$ cat config.mk
export PLATFORM = ihp-sg13g2
export DESIGN_NAME = csr_uart
export DESIGN_NICKNAME = d
export VERILOG_FILES = /design/src/rtl/csr_uart.sv
export SDC_FILE = /design/constraint.sdc
export NUM_CORES = 1
export LEC_CHECK = 0
export ABC_AREA = 1
export BUFFER_PORTS_ARGS = -buffer_cell sg13g2_buf_1
export CAP_MARGIN = 20
export CORE_UTILIZATION = 50
export CTS_BUF_LIST = sg13g2_buf_4 sg13g2_buf_8
export DETAILED_ROUTE_END_ITERATION = 12
export PLACE_DENSITY = 0.72
export SLEW_MARGIN = 20
export SYNTH_ARGS = -nofsm -noshare
export SYNTH_HDL_FRONTEND = slang
export SYNTH_SLANG_ARGS = --single-unit
$ cat constraint.sdc
create_clock -name clk -period 2.7 [get_ports clk]
set_input_delay 0 -clock clk [delete_from_list [all_inputs] [get_ports clk]]
set_output_delay 0 -clock clk [all_outputs]
set_load 0.05 [all_outputs]
$ cat src/rtl/csr_uart.sv
`default_nettype none
// ==== csr_uart: CSR-mapped 8N1 UART with TX/RX FIFOs, run-time divisor, sticky flags, level irq ====
// Rev 1.0
module csr_uart #(
   parameter logic [11:0] CSR_DATA   = 12'hbc0,
   parameter logic [11:0] CSR_STAT   = 12'hbc1,
   parameter logic [11:0] CSR_DIV    = 12'hbc2,
   parameter int          DEPTH_LOG2 = 3,
   parameter int          DIV_WIDTH  = 16,
   parameter int          DIV_RESET  = 868
) (
   input  logic        clk,
   input  logic        rst,
   input  logic        read,
   input  logic [2:0]  modify,
   input  logic [31:0] wdata,
   input  logic [11:0] addr,
   output logic [31:0] rdata,
   output logic        valid,
   output logic        tx,
   input  logic        rx,
   output logic        irq
);
   localparam int DEPTH = 2 ** DEPTH_LOG2;
   localparam int PW    = DEPTH_LOG2 + 1;

   typedef enum logic [1:0] {S_IDLE, S_START, S_DATA, S_STOP} uart_state_t;

   logic [7:0]           tx_mem [DEPTH];
   logic [7:0]           rx_mem [DEPTH];
   logic [PW-1:0]        tx_wp, tx_rp, rx_wp, rx_rp;
   logic [DIV_WIDTH-1:0] div, div_new, div_clamped;
   logic                 rx_ie, tx_ie, rx_overrun, tx_drop, frame_err;

   uart_state_t          tx_st, rx_st;
   logic [DIV_WIDTH-1:0] tx_cnt, tx_div, rx_cnt, rx_div;
   logic [2:0]           tx_bit, rx_bit;
   logic [7:0]           tx_shift, rx_shift;
   logic                 rx_meta, rx_s, rx_prev;

   // Only the low data byte, the divisor field and the flag/enable bits are decoded.
   logic unused_wdata;
   assign unused_wdata = &{1'b0, wdata[31:DIV_WIDTH]};

   logic hit_data, hit_stat, hit_div, wr_any, acc;
   assign hit_data = (addr == CSR_DATA);
   assign hit_stat = (addr == CSR_STAT);
   assign hit_div  = (addr == CSR_DIV);
   assign wr_any   = (modify == 3'd1) || (modify == 3'd2) || (modify == 3'd3);
   assign acc      = (read || wr_any) && (hit_data || hit_stat || hit_div);

   logic tx_empty, tx_full, rx_empty, rx_full, rx_nonempty;
   assign tx_empty    = (tx_wp == tx_rp);
   assign tx_full     = (tx_wp[PW-1] != tx_rp[PW-1]) && (tx_wp[PW-2:0] == tx_rp[PW-2:0]);
   assign rx_empty    = (rx_wp == rx_rp);
   assign rx_full     = (rx_wp[PW-1] != rx_rp[PW-1]) && (rx_wp[PW-2:0] == rx_rp[PW-2:0]);
   assign rx_nonempty = ~rx_empty;

   logic tx_cnt_done, rx_cnt_done, rx_half;
   assign tx_cnt_done = (tx_cnt == tx_div - DIV_WIDTH'(1));
   assign rx_cnt_done = (rx_cnt == rx_div - DIV_WIDTH'(1));
   assign rx_half     = (rx_cnt == (rx_div >> 1) - DIV_WIDTH'(1));

   // A same-cycle FSM pop frees a slot, so a push into a full FIFO still lands.
   logic tx_pop, tx_push_req, tx_push, rx_pop, rx_stop_smp, rx_push_req, rx_push;
   assign tx_pop      = ~tx_empty && ((tx_st == S_IDLE) || (tx_st == S_STOP && tx_cnt_done));
   assign tx_push_req = hit_data && ((modify == 3'd1) || (modify == 3'd2));
   assign tx_push     = tx_push_req && (~tx_full || tx_pop);
   assign rx_pop      = read && hit_data && rx_nonempty;
   assign rx_stop_smp = (rx_st == S_STOP) && rx_cnt_done;
   assign rx_push_req = rx_stop_smp && rx_s;
   assign rx_push     = rx_push_req && (~rx_full || rx_pop);

   logic [31:0] data_rd, stat_rd, rd_value;
   assign data_rd  = rx_nonempty ? {1'b1, 23'd0, rx_mem[rx_rp[PW-2:0]]} : 32'd0;
   assign stat_rd  = {22'd0, tx_ie, rx_ie, 2'd0, frame_err, tx_drop, rx_overrun,
                      rx_nonempty, tx_empty, tx_full};
   assign rd_value = hit_data ? data_rd : (hit_stat ? stat_rd : 32'(div));

   always_comb begin
      div_new = div;
      case (modify)
         3'd1:    div_new = wdata[DIV_WIDTH-1:0];
         3'd2:    div_new = div | wdata[DIV_WIDTH-1:0];
         3'd3:    div_new = div & ~wdata[DIV_WIDTH-1:0];
         default: div_new = div;
      endcase
   end
   assign div_clamped = (div_new < DIV_WIDTH'(4)) ? DIV_WIDTH'(4) : div_new;

   logic clr_en;
   assign clr_en = hit_stat && ((modify == 3'd1) || (modify == 3'd3));

   always_ff @(posedge clk or posedge rst) begin
      if (rst) begin
         valid      <= 1'b0;
         rdata      <= 32'd0;
         rx_ie      <= 1'b0;
         tx_ie      <= 1'b0;
         rx_overrun <= 1'b0;
         tx_drop    <= 1'b0;
         frame_err  <= 1'b0;
         div        <= DIV_WIDTH'(DIV_RESET);
      end else begin
         valid <= acc;
         rdata <= (acc && read) ? rd_value : 32'd0;
         if (hit_stat) begin
            case (modify)
               3'd1:    {tx_ie, rx_ie} <= wdata[9:8];
               3'd2:    {tx_ie, rx_ie} <= {tx_ie, rx_ie} | wdata[9:8];
               3'd3:    {tx_ie, rx_ie} <= {tx_ie, rx_ie} & ~wdata[9:8];
               default: ;
            endcase
         end
         // Hardware set wins over a simultaneous write-one-to-clear.
         rx_overrun <= (rx_overrun & ~(clr_en & wdata[3])) | (rx_push_req & ~rx_push);
         tx_drop    <= (tx_drop & ~(clr_en & wdata[4])) | (tx_push_req & ~tx_push);
         frame_err  <= (frame_err & ~(clr_en & wdata[5])) | (rx_stop_smp & ~rx_s);
         if (hit_div && wr_any) div <= div_clamped;
      end
   end

   always_ff @(posedge clk or posedge rst) begin
      if (rst) begin
         tx_wp <= '0;
         tx_rp <= '0;
         rx_wp <= '0;
         rx_rp <= '0;
      end else begin
         tx_wp <= tx_wp + PW'(tx_push);
         tx_rp <= tx_rp + PW'(tx_pop);
         rx_wp <= rx_wp + PW'(rx_push);
         rx_rp <= rx_rp + PW'(rx_pop);
      end
   end

   always_ff @(posedge clk) begin
      if (tx_push) tx_mem[tx_wp[PW-2:0]] <= wdata[7:0];
      if (rx_push) rx_mem[rx_wp[PW-2:0]] <= rx_shift;
   end

   always_ff @(posedge clk or posedge rst) begin
      if (rst) begin
         tx_st    <= S_IDLE;
         tx       <= 1'b1;
         tx_cnt   <= '0;
         tx_div   <= DIV_WIDTH'(DIV_RESET);
         tx_bit   <= '0;
         tx_shift <= '0;
      end else begin
         case (tx_st)
            S_IDLE: begin
               if (tx_pop) begin
                  tx_st    <= S_START;
                  tx       <= 1'b0;
                  tx_cnt   <= '0;
                  tx_div   <= div;
                  tx_shift <= tx_mem[tx_rp[PW-2:0]];
               end
            end
            S_START: begin
               if (tx_cnt_done) begin
                  tx_st  <= S_DATA;
                  tx     <= tx_shift[0];
                  tx_cnt <= '0;
                  tx_bit <= '0;
               end else tx_cnt <= tx_cnt + DIV_WIDTH'(1);
            end
            S_DATA: begin
               if (tx_cnt_done) begin
                  tx_cnt <= '0;
                  if (tx_bit == 3'd7) begin
                     tx_st <= S_STOP;
                     tx    <= 1'b1;
                  end else begin
                     tx       <= tx_shift[1];
                     tx_shift <= {1'b0, tx_shift[7:1]};
                     tx_bit   <= tx_bit + 3'd1;
                  end
               end else tx_cnt <= tx_cnt + DIV_WIDTH'(1);
            end
            default: begin
               if (tx_cnt_done) begin
                  tx_cnt <= '0;
                  if (tx_pop) begin
                     tx_st    <= S_START;
                     tx       <= 1'b0;
                     tx_div   <= div;
                     tx_shift <= tx_mem[tx_rp[PW-2:0]];
                  end else tx_st <= S_IDLE;
               end else tx_cnt <= tx_cnt + DIV_WIDTH'(1);
            end
         endcase
      end
   end

   always_ff @(posedge clk or posedge rst) begin
      if (rst) begin
         rx_meta  <= 1'b1;
         rx_s     <= 1'b1;
         rx_prev  <= 1'b1;
         rx_st    <= S_IDLE;
         rx_cnt   <= '0;
         rx_div   <= DIV_WIDTH'(DIV_RESET);
         rx_bit   <= '0;
         rx_shift <= '0;
      end else begin
         rx_meta <= rx;
         rx_s    <= rx_meta;
         rx_prev <= rx_s;
         case (rx_st)
            S_IDLE: begin
               if (rx_prev && !rx_s) begin
                  rx_st  <= S_START;
                  rx_cnt <= '0;
                  rx_div <= div;
               end
            end
            S_START: begin
               // A line back high at mid start bit was only a glitch.
               if (rx_half) begin
                  rx_cnt <= '0;
                  rx_bit <= '0;
                  rx_st  <= rx_s ? S_IDLE : S_DATA;
               end else rx_cnt <= rx_cnt + DIV_WIDTH'(1);
            end
            S_DATA: begin
               if (rx_cnt_done) begin
                  rx_cnt   <= '0;
                  rx_shift <= {rx_s, rx_shift[7:1]};
                  if (rx_bit == 3'd7) rx_st <= S_STOP;
                  else rx_bit <= rx_bit + 3'd1;
               end else rx_cnt <= rx_cnt + DIV_WIDTH'(1);
            end
            default: begin
               if (rx_cnt_done) begin
                  rx_cnt <= '0;
                  rx_st  <= S_IDLE;
               end else rx_cnt <= rx_cnt + DIV_WIDTH'(1);
            end
         endcase
      end
   end

   assign irq = (rx_ie & rx_nonempty) | (tx_ie & tx_empty);
endmodule
`default_nettype wire

==> results_tabular.tex, run 1 <==
\begin{tabular}{lr}
\hline
Metric & Value \\
\hline
\multicolumn{2}{l}{\textbf{Run status}} \\
Run status & finished clean \\
\multicolumn{2}{l}{\textbf{STA}} \\
Endpoints failing hold & 0 \\
Max-slew violation total from the final report & 0 \\
Tightest Pin Transition & 0.431 ns \\
Number of failing setup endpoints in the final timing report & 0 \\
Final Critical Period & between 2 and 3 ns \\
Minimum setup slack in the final design & 0.199 ns \\
Number of max-fanout violations in the final report & 0 \\
Fin Setup TNS & 0 ns \\
Maximum clock frequency & 0.400 GHz \\
Headroom to the max-slew limit & between 80\% and 90\% \\
Final clock skew & 0.00923 ns \\
RSZ-0062 raised after global routing & true \\
Portion of the clock cycle consumed by the worst path in the final layout & about 93\% \\
\multicolumn{2}{l}{\textbf{Placed design}} \\
DP Cell Count & between 2000 and 2500 \\
Final weighted congestion in routability-driven placement & just under 0.5 \\
Count of buffers inserted at the top-level ports & 54 \\
Placed cell area & between 20000 and 30000 um2 \\
Worst slack at placement & -0.135 ns \\
Placed wire-length estimate after detailed placement & 41300 um \\
\multicolumn{2}{l}{\textbf{Synth}} \\
Most used flip-flop cell after synthesis & dfrbpq\_1 \\
Unique cell type count in the Yosys netlist & 34 \\
Seq/Total Area, Yosys & 49.5\% \\
Area share of the largest cell type after synthesis & 49.5\% \\
Post-Synthesis Mean Instance Area & roughly 14 um2 \\
Largest area contributor in the netlist & dfrbpq\_1 \\
Main area contributors after synthesis & dfrbpq\_1 49\%, nand2\_1 11\%, o21ai\_1 6.7\% \\
Synthesized instance count & between 1500 and 2000 \\
Mapped cell area & between 20000 and 30000 um2 \\
Total number of yosys warnings & 1 \\
Yosys reg bits & between 200 and 300 \\
\multicolumn{2}{l}{\textbf{Critical path}} \\
Critical path data required time & between 2 and 3 ns \\
Category of the worst setup path launch point & flop \\
Maximum fanout along the worst path & 8 \\
Start-to-end type of the worst setup path & reg2reg \\
Arrival time at the worst endpoint & between 2 and 3 ns \\
Chain of cells forming the critical path & inv\_8 -> nor3\_2 -> nand4\_1 -> nor3\_2 -> buf\_8 -> buf\_1 -> nand4\_1 -> buf\_1 -> nand2\_1 -> xnor2\_1 -> nand2\_2 -> nor2b\_2 -> nand3\_1 -> nor2\_2 -> nand4\_1 -> buf\_2 -> buf\_1 -> inv\_1 -> nand2\_2 -> buf\_4 -> o21ai\_1 \\
CP bufs+invs & 8 \\
Reg-to-reg critical path startpoint & rx\_div[2]\$\_DFFE\_PP1P\_ \\
Slowest stage cell, crit path & dfrbpq\_2 \\
Endpoint type of the worst setup path & flop \\
Worst setup startpoint & rx\_div[2]\$\_DFFE\_PP1P\_ \\
Delay of the slowest cell on the worst path & 0.23 ns \\
Cell family with most CP delay & simple AND/OR/NAND/NOR gates \\
\multicolumn{2}{l}{\textbf{Finish}} \\
Fraction of layout instances using a drive strength above 1 & approximately 5.5\% \\
Number of standard cells in the final layout excluding fillers & between 2000 and 2500 \\
Number of antenna repair diodes & 0 \\
Fill cells & approximately 3000 \\
Final net count & between 2000 and 2500 \\
Post-Layout Inst Area & between 30000 and 40000 um2 \\
Area growth, synth to finish & 11.5\% \\
\multicolumn{2}{l}{\textbf{GRT}} \\
First-pass GRT wire length & $\sim$84000 um \\
GRT overflow & 0 \\
Initial antenna violation count & 0 \\
Total GRT Usage & 9.56\% \\
Vias in the first global route & about 13000 \\
Largest net degree at the start of global routing & 9 \\
\multicolumn{2}{l}{\textbf{Run}} \\
Max-Cap Viols & 0 \\
\multicolumn{2}{l}{\textbf{Routing}} \\
Post-Route WL & $\sim$53000 um \\
Routed wire per std cell & between 20 and 25 um \\
DRC violation count after routing & 0 \\
Violation count after the first detailed-routing iteration & about 870 \\
Vias & between 10000 and 15000 \\
Post-route antenna net violation count & 0 \\
First-pass DRT Iterations & 5 \\
Per-cell via count in the routed design & around 6 \\
\multicolumn{2}{l}{\textbf{Floorplan}} \\
Ports placed on the boundary & 86 \\
Overall die height & between 200 and 300 um \\
Std-Cell Core Area & around 54000 um2 \\
Overall die area & just over 70000 um2 \\
Starting density of the core & between 50 and 60\% \\
Total number of placement rows & between 60 and 70 \\
N\_taps & 0 \\
Die width & between 200 and 300 um \\
\multicolumn{2}{l}{\textbf{CTS}} \\
Number of buffers created by CTS & 44 \\
CTS clock-pin slew for the worst setup and hold paths & 0.03 ns \\
Clock network latency to the later pin of the worst-skew pair & just under 0.3 ns \\
Count of clock tree sinks & about 280 \\
Max H-tree Level & 3 \\
Buffer cell driving the clock tree root & buf\_8 \\
TritonCTS clock tree & built \\
Deepest clock path buffer count & 3 \\
\multicolumn{2}{l}{\textbf{Worst hold path}} \\
Tightest Hold Check Type & in2reg \\
Start point of the worst min-delay path & wdata[1] \\
\multicolumn{2}{l}{\textbf{Power}} \\
Total power divided by cell area & approximately 340 nW/um2 \\
VDD IR-drop max & between 6 and 7 mV \\
Leakage component of the power & between 1500 and 2000 nW \\
Sum of internal, switching and leakage power & roughly 10 mW \\
\hline
\end{tabular}
## cells by family after synthesis
logic type,Yosys count,share of synthesized area [%]
flops,277,49.5
simple gates,898,27.0
other cells,2,0.0529
compound gates,328,11.1
xor+xnor,66,3.49
buf+inv,330,8.20
mux,11,0.728
## state kept, by name, summed over array words and instances (netlist names), 2 cells and up
register	cells
tx_wp	4
rx_cnt	16
rx_mem	64
tx_div	16
tx_rp	4
rx_wp	4
rx_bit	3
rx_div	16
rx_rp	4
div	16
rx_shift	8
tx_bit	3
tx_cnt	16
rdata	17
rx_st	2
tx_mem	64
tx_shift	8
tx_st	2
## synth_stat cells, types with 4 or more instances
master      n
a21o_1      4
a21oi_1    98
a22oi_1    23
and2_1      5
buf_1     108
buf_2      23
buf_4       5
buf_8       4
dfrbpq_1  277
inv_1     187
mux2_1     11
nand2_1   432
nand2_2     9
nand2b_1   52
nand3_1    99
nand4_1    96
nor2_1    126
nor2_2      6
nor2b_1    12
nor3_1     46
nor3_2      5
nor4_1      7
o21ai_1   202
xnor2_1    56
xor2_1     10
## repair_timing
item                                    CTS  global route
gates resized for setup                   2            33
hold buffers                              8             0
endpoints found under the setup margin   41           166
setup buffers                             7            31
gates cloned                              0             0
pin swaps                                 4            17
hold endpoints to repair                  9             0
## worst paths after layout
| check | depth (start not counted) | to | slack, ns |
|---|---|---|---|
| worst max-delay path | 21 | rx_mem[2][6]$_DFFE_PP_ | 0.20 |
| max in group asynchronous | 6 | tx_cnt[14]$_DFFE_PP0P_ | 1.52 |
| worst max register to register | 21 | rx_mem[2][6]$_DFFE_PP_ | 0.20 |
| worst min register to register | 0 | rx_s$_DFF_PP1_ | 0.20 |
| worst min-delay path | 3 | tx_mem[1][1]$_DFFE_PP_ | 0.01 |
| min in group asynchronous | 3 | tx_cnt[0]$_DFFE_PP0P_ | 0.38 |
## stage by stage
stage	utilization [%]	hold slack (ns)
floorplan	-	0.0508
global placement	53.6	0.111
detailed placement	53.6	0.115
CTS	56.1	0.00117
global route	56.7	0.00306
finish	56.7	0.0111
## metal layers
layer	vias to the layer above	wire [um]	GRT usage (%)	share of wire [%]
Metal4	2	1900	0.0889	3.6
Metal3	328	23400	15.2	44
Metal5	-	5	0	0.0094
Metal2	5999	27800	23.8	52
Metal1	6958	-	-	-
## where the power goes
part	internal (mW)	total, mW	switching (mW)
registers	5.98	6.22	0.234
clock network	1.34	2.38	1.04
logic	0.658	1.82	1.16
## cell type report
class	instances	area [um2]	share of cell area [%]
Sequential cell	277	13600	44.4
Multi-Input combinational cell	1303	11700	38.1
Timing Repair Buffer	265	2090	6.84
Clock buffer	49	1160	3.78
Inverter	189	1050	3.42
Tie cell	143	1040	3.39
Clock inverter	2	12.7	0.0415
## cells in the final DEF, fill, tap and decap left out, drive strengths merged, types with 96 or more instances in the layout
master    n
o21ai   202
nand2   441
buf     306
nand3    99
tiehi   128
dfrbpq  277
nand4    96
nor2    132
inv     191
a21oi    99
## worst register-to-register path, delay by kind of cell, from the launching register on
family	cells	stage delay, ns
and+or+nand+nor	11	1.19
buffers and inverters	8	0.76
DFF	1	0.23
xor gates and xnor gates	1	0.11
AOI/OAI and AO/OA	1	0.09
Power figures use the tool's default switching activity.
==> inputs of run 2 (changes only) <==
CELL_PAD_IN_SITES_DETAIL_PLACEMENT = 1   (was unset)
CELL_PAD_IN_SITES_GLOBAL_PLACEMENT = 1   (was unset)
CORE_UTILIZATION = 44   (was 50)
MAX_ROUTING_LAYER = Metal4   (was unset)
PLACE_DENSITY = 0.79   (was 0.72)
SLEW_MARGIN = 10   (was 20)
==> results_tabular.tex, run 2 (same netlist as run 1, synthesis figures left out) <==
\begin{tabular}{lr}
\hline
Metric & Value \\
\hline
\multicolumn{2}{l}{\textbf{Critical path}} \\
Delay of the slowest cell on the worst path & 0.22 ns (about the same) \\
Critical path data required time & 2.87 ns (+0.02 ns) \\
Maximum fanout along the worst path & 5 (-3) \\
Endpoint type of the worst setup path & flop \\
Slowest stage cell, crit path & dfrbpq\_2 \\
Category of the worst setup path launch point & flop \\
Chain of cells forming the critical path & nor3\_2 -> nand4\_1 -> buf\_2 -> nor3\_2 -> buf\_2 -> nand3\_1 -> nor2\_2 -> nand2\_2 -> nand2\_1 -> nand2\_1 -> xnor2\_1 -> nand3\_1 -> nor2\_2 -> nand4\_1 -> buf\_4 -> nor2\_2 -> nand3\_1 -> buf\_1 -> nand2\_1 -> nand2\_1 \\
Most frequent cell on the critical path & nand2\_1 \\
Arrival time at the worst endpoint & 2.72 ns (+0.07 ns) \\
R2r worst-path depth & 20 (-4.8\%) \\
Start-to-end type of the worst setup path & reg2reg \\
Worst flop-to-flop path endpoint & rx\_mem[7][1]\$\_DFFE\_PP\_ \\
Reg-to-reg critical path startpoint & rx\_div[3]\$\_DFFE\_PP0P\_ \\
Worst R2R Setup Slack & 0.15 ns (-0.05 ns) \\
\multicolumn{2}{l}{\textbf{STA}} \\
Number of max-fanout violations in the final report & 0 (unchanged) \\
Endpoints failing hold & 0 (unchanged) \\
Headroom to the max-slew limit & 79.3\% (-3.5 points) \\
Max-slew violation total from the final report & 0 (unchanged) \\
Final Critical Period & 2.55 ns (+0.0498 ns) \\
Fin Setup TNS & 0 ns (unchanged) \\
Final clock skew & 0.0159 ns (+0.00666 ns) \\
Portion of the clock cycle consumed by the worst path in the final layout & 94.5\% (+1.8 points) \\
Number of failing setup endpoints in the final timing report & 0 (unchanged) \\
Maximum clock frequency & 0.392 GHz (-2.0\%) \\
Tightest Pin Transition & 0.518 ns (+0.0873 ns) \\
\multicolumn{2}{l}{\textbf{Routing}} \\
Post-Route WL & 60500 um (+14\%) \\
Routed wire per std cell & 27.3 um (+15\%) \\
Vias & 13500 (+1.8\%) \\
Post-route antenna net violation count & 0 (unchanged) \\
DRC violation count after routing & 0 (unchanged) \\
Per-cell via count in the routed design & 6.10 (+2.3\%) \\
First-pass DRT Iterations & 5 (unchanged) \\
Violation count after the first detailed-routing iteration & 730 (-16\%) \\
\multicolumn{2}{l}{\textbf{Finish}} \\
Top library cells by usage in the layout, fill and taps aside & 429 x nand2\_1, 275 x dfrbpq\_1, 209 x buf\_1, 202 x o21ai\_1, 186 x inv\_1 \\
Post-Layout Inst Area & 30500 um2 (-0.12\%) \\
Final net count & 2263 (-0.48\%) \\
Area used by sequential logic in the layout & 13600 um2 (about the same) \\
Area occupied by multi-input gates & 11600 um2 (-0.25\%) \\
Number of antenna repair diodes & 0 (unchanged) \\
Fraction of layout instances using a drive strength above 1 & 5.55\% (+0.075 points) \\
Leading cell type in the layout, fill and taps excluded & nand2\_1 \\
Area growth, synth to finish & 11.4\% \\
Fill cells & 4364 (+45\%) \\
Final Util & 49.9\% (-6.8 points) \\
\multicolumn{2}{l}{\textbf{Placed design}} \\
Placed cell area & 29000 um2 (+0.45\%) \\
Final weighted congestion in routability-driven placement & 0.581 (+21\%) \\
Count of buffers inserted at the top-level ports & 54 (unchanged) \\
Placed wire-length estimate after detailed placement & 47000 um (+14\%) \\
\multicolumn{2}{l}{\textbf{Floorplan}} \\
Starting density of the core & 44.8\% (-6.1 points) \\
Total number of placement rows & 65 (+6.6\%) \\
Die width & 285 um (+5.7\%) \\
Overall die height & 285 um (+5.7\%) \\
Overall die area & 81000 um2 (+12\%) \\
N\_taps & 0 (unchanged) \\
Std-Cell Core Area & 61200 um2 (+14\%) \\
Ports placed on the boundary & 86 (unchanged) \\
\multicolumn{2}{l}{\textbf{Power}} \\
VDD IR-drop max & 8.33 mV (+27\%) \\
Total power divided by cell area & 345 nW/um2 (+1.3\%) \\
Sum of internal, switching and leakage power & 10.5 mW (+1.2\%) \\
Leakage component of the power & 1810 nW (+15\%) \\
\multicolumn{2}{l}{\textbf{GRT}} \\
Initial antenna violation count & 0 (unchanged) \\
First-pass GRT wire length & 93900 um (+12\%) \\
Vias in the first global route & 13900 (+6.6\%) \\
GRT overflow & 0 (unchanged) \\
Largest net degree at the start of global routing & 9 (unchanged) \\
Total GRT Usage & 13.4\% (+3.8 points) \\
\multicolumn{2}{l}{\textbf{Worst hold path}} \\
Start point of the worst min-delay path & read \\
Tightest Hold Check Type & in2reg \\
Hold Crit Depth & 3 (unchanged) \\
Hold Path Sink & rx\_rp[0]\$\_DFF\_PP0\_ \\
\multicolumn{2}{l}{\textbf{Run status}} \\
Run status & finished clean \\
\multicolumn{2}{l}{\textbf{CTS}} \\
Max H-tree Level & 3 (unchanged) \\
Buffer cell driving the clock tree root & buf\_8 \\
Clock network latency to the later pin of the worst-skew pair & 0.30 ns (about the same) \\
Number of buffers created by CTS & 44 (unchanged) \\
Deepest clock path buffer count & 3 (unchanged) \\
CTS clock-pin slew for the worst setup and hold paths & 0.03 ns (about the same) \\
TritonCTS clock tree & built \\
Count of clock tree sinks & 277 (unchanged) \\
\multicolumn{2}{l}{\textbf{Run}} \\
Max-Cap Viols & 0 (unchanged) \\
\hline
\end{tabular}
==> run 2: cell count changes in the layout (fill, tap and decap cells not counted), moves of 2 or more <==
| cell | previous run | this run |
|---|---|---|
| buf_2 | 24 | 26 |
| buf_4 | 5 | 9 |
| dlygate4sd3_1 | 8 | 6 |
| buf_8 | 50 | 54 |
| buf_1 | 227 | 209 |
| nand2_1 | 426 | 429 |
| nor2_2 | 10 | 7 |
| nor2_1 | 122 | 125 |
| nand2_2 | 15 | 12 |
==> run 2: metal layers <==
| layer | up-vias | global-route usage [%] | wire length [um] |
|---|---|---|---|
| Metal3 | 263 | 15.0 | 26000 |
| Metal1 | 6938 | - | - |
| Metal2 | 6322 | 24.5 | 32800 |
| Metal4 | 0 | 0.0848 | 1710 |
| Metal5 | - | - | 0 |
==> run 2: cell type report <==
cell class,count,share of cell area (%)
Inverter,189,3.42
Clock buffer,50,3.86
Multi-Input combinational cell,1303,38.1
Timing Repair Buffer,254,6.80
Sequential cell,277,44.4
Tie cell,143,3.40
==> run 2: power breakdown <==
part | switching (mW) | internal, mW
clock network | 1.08 | 1.36
registers | 0.248 | 5.98
logic | 1.21 | 0.656
==> run 2: worst max path at each step <==
stage	end	slack, ns	depth (start not counted)	startpoint
3_3_place_gp	rx_mem[7][4]$_DFFE_PP_	0.08	19	rx_div[2]$_DFFE_PP1P_
2_1_floorplan	rx_mem[1][1]$_DFFE_PP_	0.40	20	rx_div[1]$_DFFE_PP0P_
5_1_grt	tx_mem[4][2]$_DFFE_PP_	-0.05	21	tx_div[1]$_DFFE_PP0P_
6_report	rx_mem[7][1]$_DFFE_PP_	0.15	20	rx_div[3]$_DFFE_PP0P_
4_1_cts	rx_mem[1][3]$_DFFE_PP_	0.04	21	rx_div[2]$_DFFE_PP1P_
3_5_place_dp	rx_mem[1][3]$_DFFE_PP_	-0.04	20	rx_div[2]$_DFFE_PP1P_
==> run 2: worst max-delay path: cells and delay by family, from the launching register on <==
family / cells / cell delay (ns)
AND/OR/NAND/NOR: 15 / 1.58
buffers and inverters: 4 / 0.51
flip-flops: 1 / 0.22
XOR/XNOR: 1 / 0.13
==> run 2: per-stage QoR <==
step	setup slack, ns	hold WS (ns)	std cells
floorplan	0.404	0.0508	2053
global placement	0.0822	0.117	2142
detailed placement	-0.0381	0.117	2142
CTS	0.0404	0.00943	2203
global route	-0.0470	0.0125	2216
finish	0.149	0.00510	2216
==> run 2: timing repair <==
item	CTS	global route
gates cloned	0	0
setup endpoints to repair	49	144
pin swaps	0	13
hold buffers	6	0
hold endpoints to repair	11	0
resized for setup	2	36
setup buffers	5	13
==> inputs of run 3 (changes only) <==
ABC_AREA = unset   (was 1)
CORE_UTILIZATION = 47   (was 44)
PLACE_DENSITY = 0.8   (was 0.79)
REMOVE_ABC_BUFFERS = 1   (was unset)
==> results_tabular.tex, run 3 <==
\begin{tabular}{lr}
\hline
Metric & Value \\
\hline
\multicolumn{2}{l}{\textbf{Critical path}} \\
Chain of cells forming the critical path & nor2b\_2 -> and4\_1 -> buf\_1 -> and3\_1 -> a221oi\_1 -> nor4\_2 -> nand3\_1 -> or2\_1 -> buf\_2 -> mux2\_1 \\
Slowest stage cell, crit path & nand3\_1 \\
Arrival time at the worst endpoint & 2.65 ns (-0.07 ns) \\
Start-to-end type of the worst setup path & reg2reg \\
Worst R2R Setup Slack & 0.22 ns (+0.07 ns) \\
Critical path data required time & 2.87 ns (about the same) \\
Worst setup startpoint & rx\_div[2]\$\_DFFE\_PP1P\_ \\
Reg-to-reg critical path startpoint & rx\_div[2]\$\_DFFE\_PP1P\_ \\
Worst setup endpoint & rx\_mem[3][3]\$\_DFFE\_PP\_ \\
Worst flop-to-flop path endpoint & rx\_mem[3][3]\$\_DFFE\_PP\_ \\
Category of the worst setup path launch point & flop \\
Delay of the slowest cell on the worst path & 0.31 ns (+0.09 ns) \\
Endpoint type of the worst setup path & flop \\
R2r worst-path depth & 10 (-50\%) \\
Maximum fanout along the worst path & 7 (+2) \\
\multicolumn{2}{l}{\textbf{Finish}} \\
Top library cells by usage in the layout, fill and taps aside & 277 x dfrbpq\_1, 189 x mux2\_1, 152 x buf\_1, 128 x tiehi, 97 x nor2\_1 \\
Number of antenna repair diodes & 0 (unchanged) \\
Final Util & 51.7\% (+1.8 points) \\
Final net count & 1695 (-25\%) \\
Leading cell type in the layout, fill and taps excluded & dfrbpq\_1 \\
Area growth, synth to finish & 8.10\% \\
Fraction of layout instances using a drive strength above 1 & 5.45\% (-0.096 points) \\
Fill cells & 3645 (-16\%) \\
\multicolumn{2}{l}{\textbf{STA}} \\
Portion of the clock cycle consumed by the worst path in the final layout & 91.9\% (-2.6 points) \\
Number of failing setup endpoints in the final timing report & 0 (unchanged) \\
Max-slew violation total from the final report & 0 (unchanged) \\
Final Critical Period & 2.48 ns (-0.0698 ns) \\
Final clock skew & 0.0132 ns (-0.00273 ns) \\
Fin Setup TNS & 0 ns (unchanged) \\
Headroom to the max-slew limit & 80.9\% (+1.6 points) \\
Tightest hold margin & 0.0318 ns (+0.0267 ns) \\
Maximum clock frequency & 0.403 GHz (+2.8\%) \\
Tightest Pin Transition & 0.479 ns (-0.0393 ns) \\
RSZ-0062 raised after global routing & false \\
Number of max-fanout violations in the final report & 0 (unchanged) \\
Endpoints failing hold & 0 (unchanged) \\
\multicolumn{2}{l}{\textbf{Synth}} \\
Total number of yosys warnings & 1 (unchanged) \\
Most used flip-flop cell after synthesis & dfrbpq\_1 \\
Area share of the largest cell type after synthesis & 49.5\% (about the same) \\
Leading cell type by number of instances after synthesis & dfrbpq\_1 \\
Synth top cells by count & 277 x dfrbpq\_1, 189 x mux2\_1, 109 x buf\_1 \\
Post-Synthesis Mean Instance Area & 19.1 um2 (+33\%) \\
Largest area contributor in the netlist & dfrbpq\_1 \\
Seq/Total Area, Yosys & 49.5\% (about the same) \\
Main area contributors after synthesis & dfrbpq\_1 49\%, mux2\_1 13\%, mux4\_1 4.4\% \\
Unique cell type count in the Yosys netlist & 38 (+12\%) \\
Mapped cell area & 27400 um2 (about the same) \\
Yosys reg bits & 277 (unchanged) \\
Synthesized instance count & 1433 (-25\%) \\
\multicolumn{2}{l}{\textbf{CTS}} \\
Count of clock tree sinks & 277 (unchanged) \\
Deepest clock path buffer count & 3 (unchanged) \\
TritonCTS clock tree & built \\
CTS clock-pin slew for the worst setup and hold paths & 0.03 ns (about the same) \\
Post-CTS Repair Setup Buffers & 0 (-5) \\
Clock network latency to the later pin of the worst-skew pair & 0.30 ns (about the same) \\
Max H-tree Level & 3 (unchanged) \\
Buffer cell driving the clock tree root & buf\_8 \\
Number of buffers created by CTS & 44 (unchanged) \\
\multicolumn{2}{l}{\textbf{Routing}} \\
Post-route antenna net violation count & 0 (unchanged) \\
Routed wire per std cell & 32.2 um (+18\%) \\
Per-cell via count in the routed design & 6.54 (+7.1\%) \\
Vias & 10800 (-20\%) \\
First-pass DRT Iterations & 5 (unchanged) \\
DRC violation count after routing & 0 (unchanged) \\
Violation count after the first detailed-routing iteration & 710 (-2.7\%) \\
Post-Route WL & 53100 um (-12\%) \\
\multicolumn{2}{l}{\textbf{Placed design}} \\
Final weighted congestion in routability-driven placement & 0.587 (+0.93\%) \\
Placed wire-length estimate after detailed placement & 40100 um (-15\%) \\
Count of buffers inserted at the top-level ports & 54 (unchanged) \\
\multicolumn{2}{l}{\textbf{Worst hold path}} \\
Tightest Hold Check Type & in2reg \\
\multicolumn{2}{l}{\textbf{Floorplan}} \\
Ports placed on the boundary & 86 (unchanged) \\
Overall die height & 277 um (-2.8\%) \\
N\_taps & 0 (unchanged) \\
Starting density of the core & 47.8\% (+3.0 points) \\
Total number of placement rows & 63 (-3.1\%) \\
Overall die area & 76500 um2 (-5.6\%) \\
Std-Cell Core Area & 57400 um2 (-6.3\%) \\
Die width & 277 um (-2.8\%) \\
\multicolumn{2}{l}{\textbf{Power}} \\
VDD IR-drop max & 4.18 mV (-50\%) \\
Total power divided by cell area & 287 nW/um2 (-17\%) \\
Leakage component of the power & 1730 nW (-4.4\%) \\
Sum of internal, switching and leakage power & 8.50 mW (-19\%) \\
\multicolumn{2}{l}{\textbf{Run}} \\
Max-Cap Viols & 0 (unchanged) \\
\multicolumn{2}{l}{\textbf{GRT}} \\
Initial antenna violation count & 0 (unchanged) \\
Largest net degree at the start of global routing & 9 (unchanged) \\
Vias in the first global route & 11400 (-18\%) \\
First-pass GRT wire length & 82400 um (-12\%) \\
GRT overflow & 0 (unchanged) \\
Total GRT Usage & 12.6\% (-0.80 points) \\
\multicolumn{2}{l}{\textbf{Run status}} \\
Run status & finished clean \\
\hline
\end{tabular}
## run 3: layout make-up
class / count / area, um2 / area share, %
Clock buffer: 49 / 1160 / 3.90
Clock inverter: 3 / 16.3 / 0.0551
Inverter: 48 / 261 / 0.881
Multi-Input combinational cell: 946 / 12100 / 40.8
Sequential cell: 277 / 13600 / 45.8
Tie cell: 143 / 1040 / 3.50
Timing Repair Buffer: 184 / 1500 / 5.06
## run 3: worst min path at each step
stage	endpoint	cells past startpoint	startpoint
5_1_grt	div[7]$_DFFE_PP0P_	3	wdata[7]
3_5_place_dp	rx_meta$_DFF_PP1_	2	rx
6_report	div[7]$_DFFE_PP0P_	3	wdata[7]
2_1_floorplan	rx_meta$_DFF_PP1_	1	rx
3_3_place_gp	rx_meta$_DFF_PP1_	2	rx
4_1_cts	div[7]$_DFFE_PP0P_	3	wdata[7]
## run 3: critical path, delay by kind of cell (launching register included)
| family | cells | cell delay (ns) |
|---|---|---|
| muxes | 1 | 0.14 |
| and+or+nand+nor | 6 | 1.50 |
| buffers and inverters | 2 | 0.34 |
| AOI/OAI and AO/OA | 1 | 0.11 |
| DFF | 1 | 0.25 |
## run 3: per-stage QoR
step | instances | setup slack, ns | instance area (um2)
floorplan | 1414 | -0.0473 | 27000
detailed placement | 1586 | 0.276 | 28300
CTS | 1650 | 0.251 | 29600
finish | 1650 | 0.219 | 29600
global route | 1650 | 0.0661 | 29600
global placement | 1586 | 0.354 | 28300
## run 3: kinds of logic (layout without fill, tap and decap cells)
kind of cell           count (synthesis)  count (layout)  share of synthesized area, %
buffers and inverters                208             284                          6.33
XOR/XNOR                             107             107                          5.66
AND/OR/NAND/NOR                      446             446                          15.3
other                                  2             143                        0.0529
multiplexers                         221             221                          16.9
flip-flops                           277             277                          49.5
AO/OA/AOI/OAI                        172             172                          6.22
## run 3: timing repair
item | 4_1_cts | 5_1_grt
resized for setup | 0 | 0
endpoints found under the setup margin | 0 | 0
endpoints found under the hold margin | 12 | 0
hold buffers | 12 | 0
## run 3: metal layers
layer,up-vias,wire length [um],track usage [%]
Metal5,-,0,-
Metal4,0,1470,0.0451
Metal3,228,22000,13.3
Metal2,5072,29600,24.1
Metal1,5488,-,-
## run 3: power breakdown
| group | switching [mW] | internal, mW | total (mW) |
|---|---|---|---|
| logic | 0.237 | 0.156 | 0.393 |
| clock network | 1.07 | 1.34 | 2.41 |
| registers | 0.0801 | 5.63 | 5.71 |
| total | 1.38 | 7.12 | 8.50 |
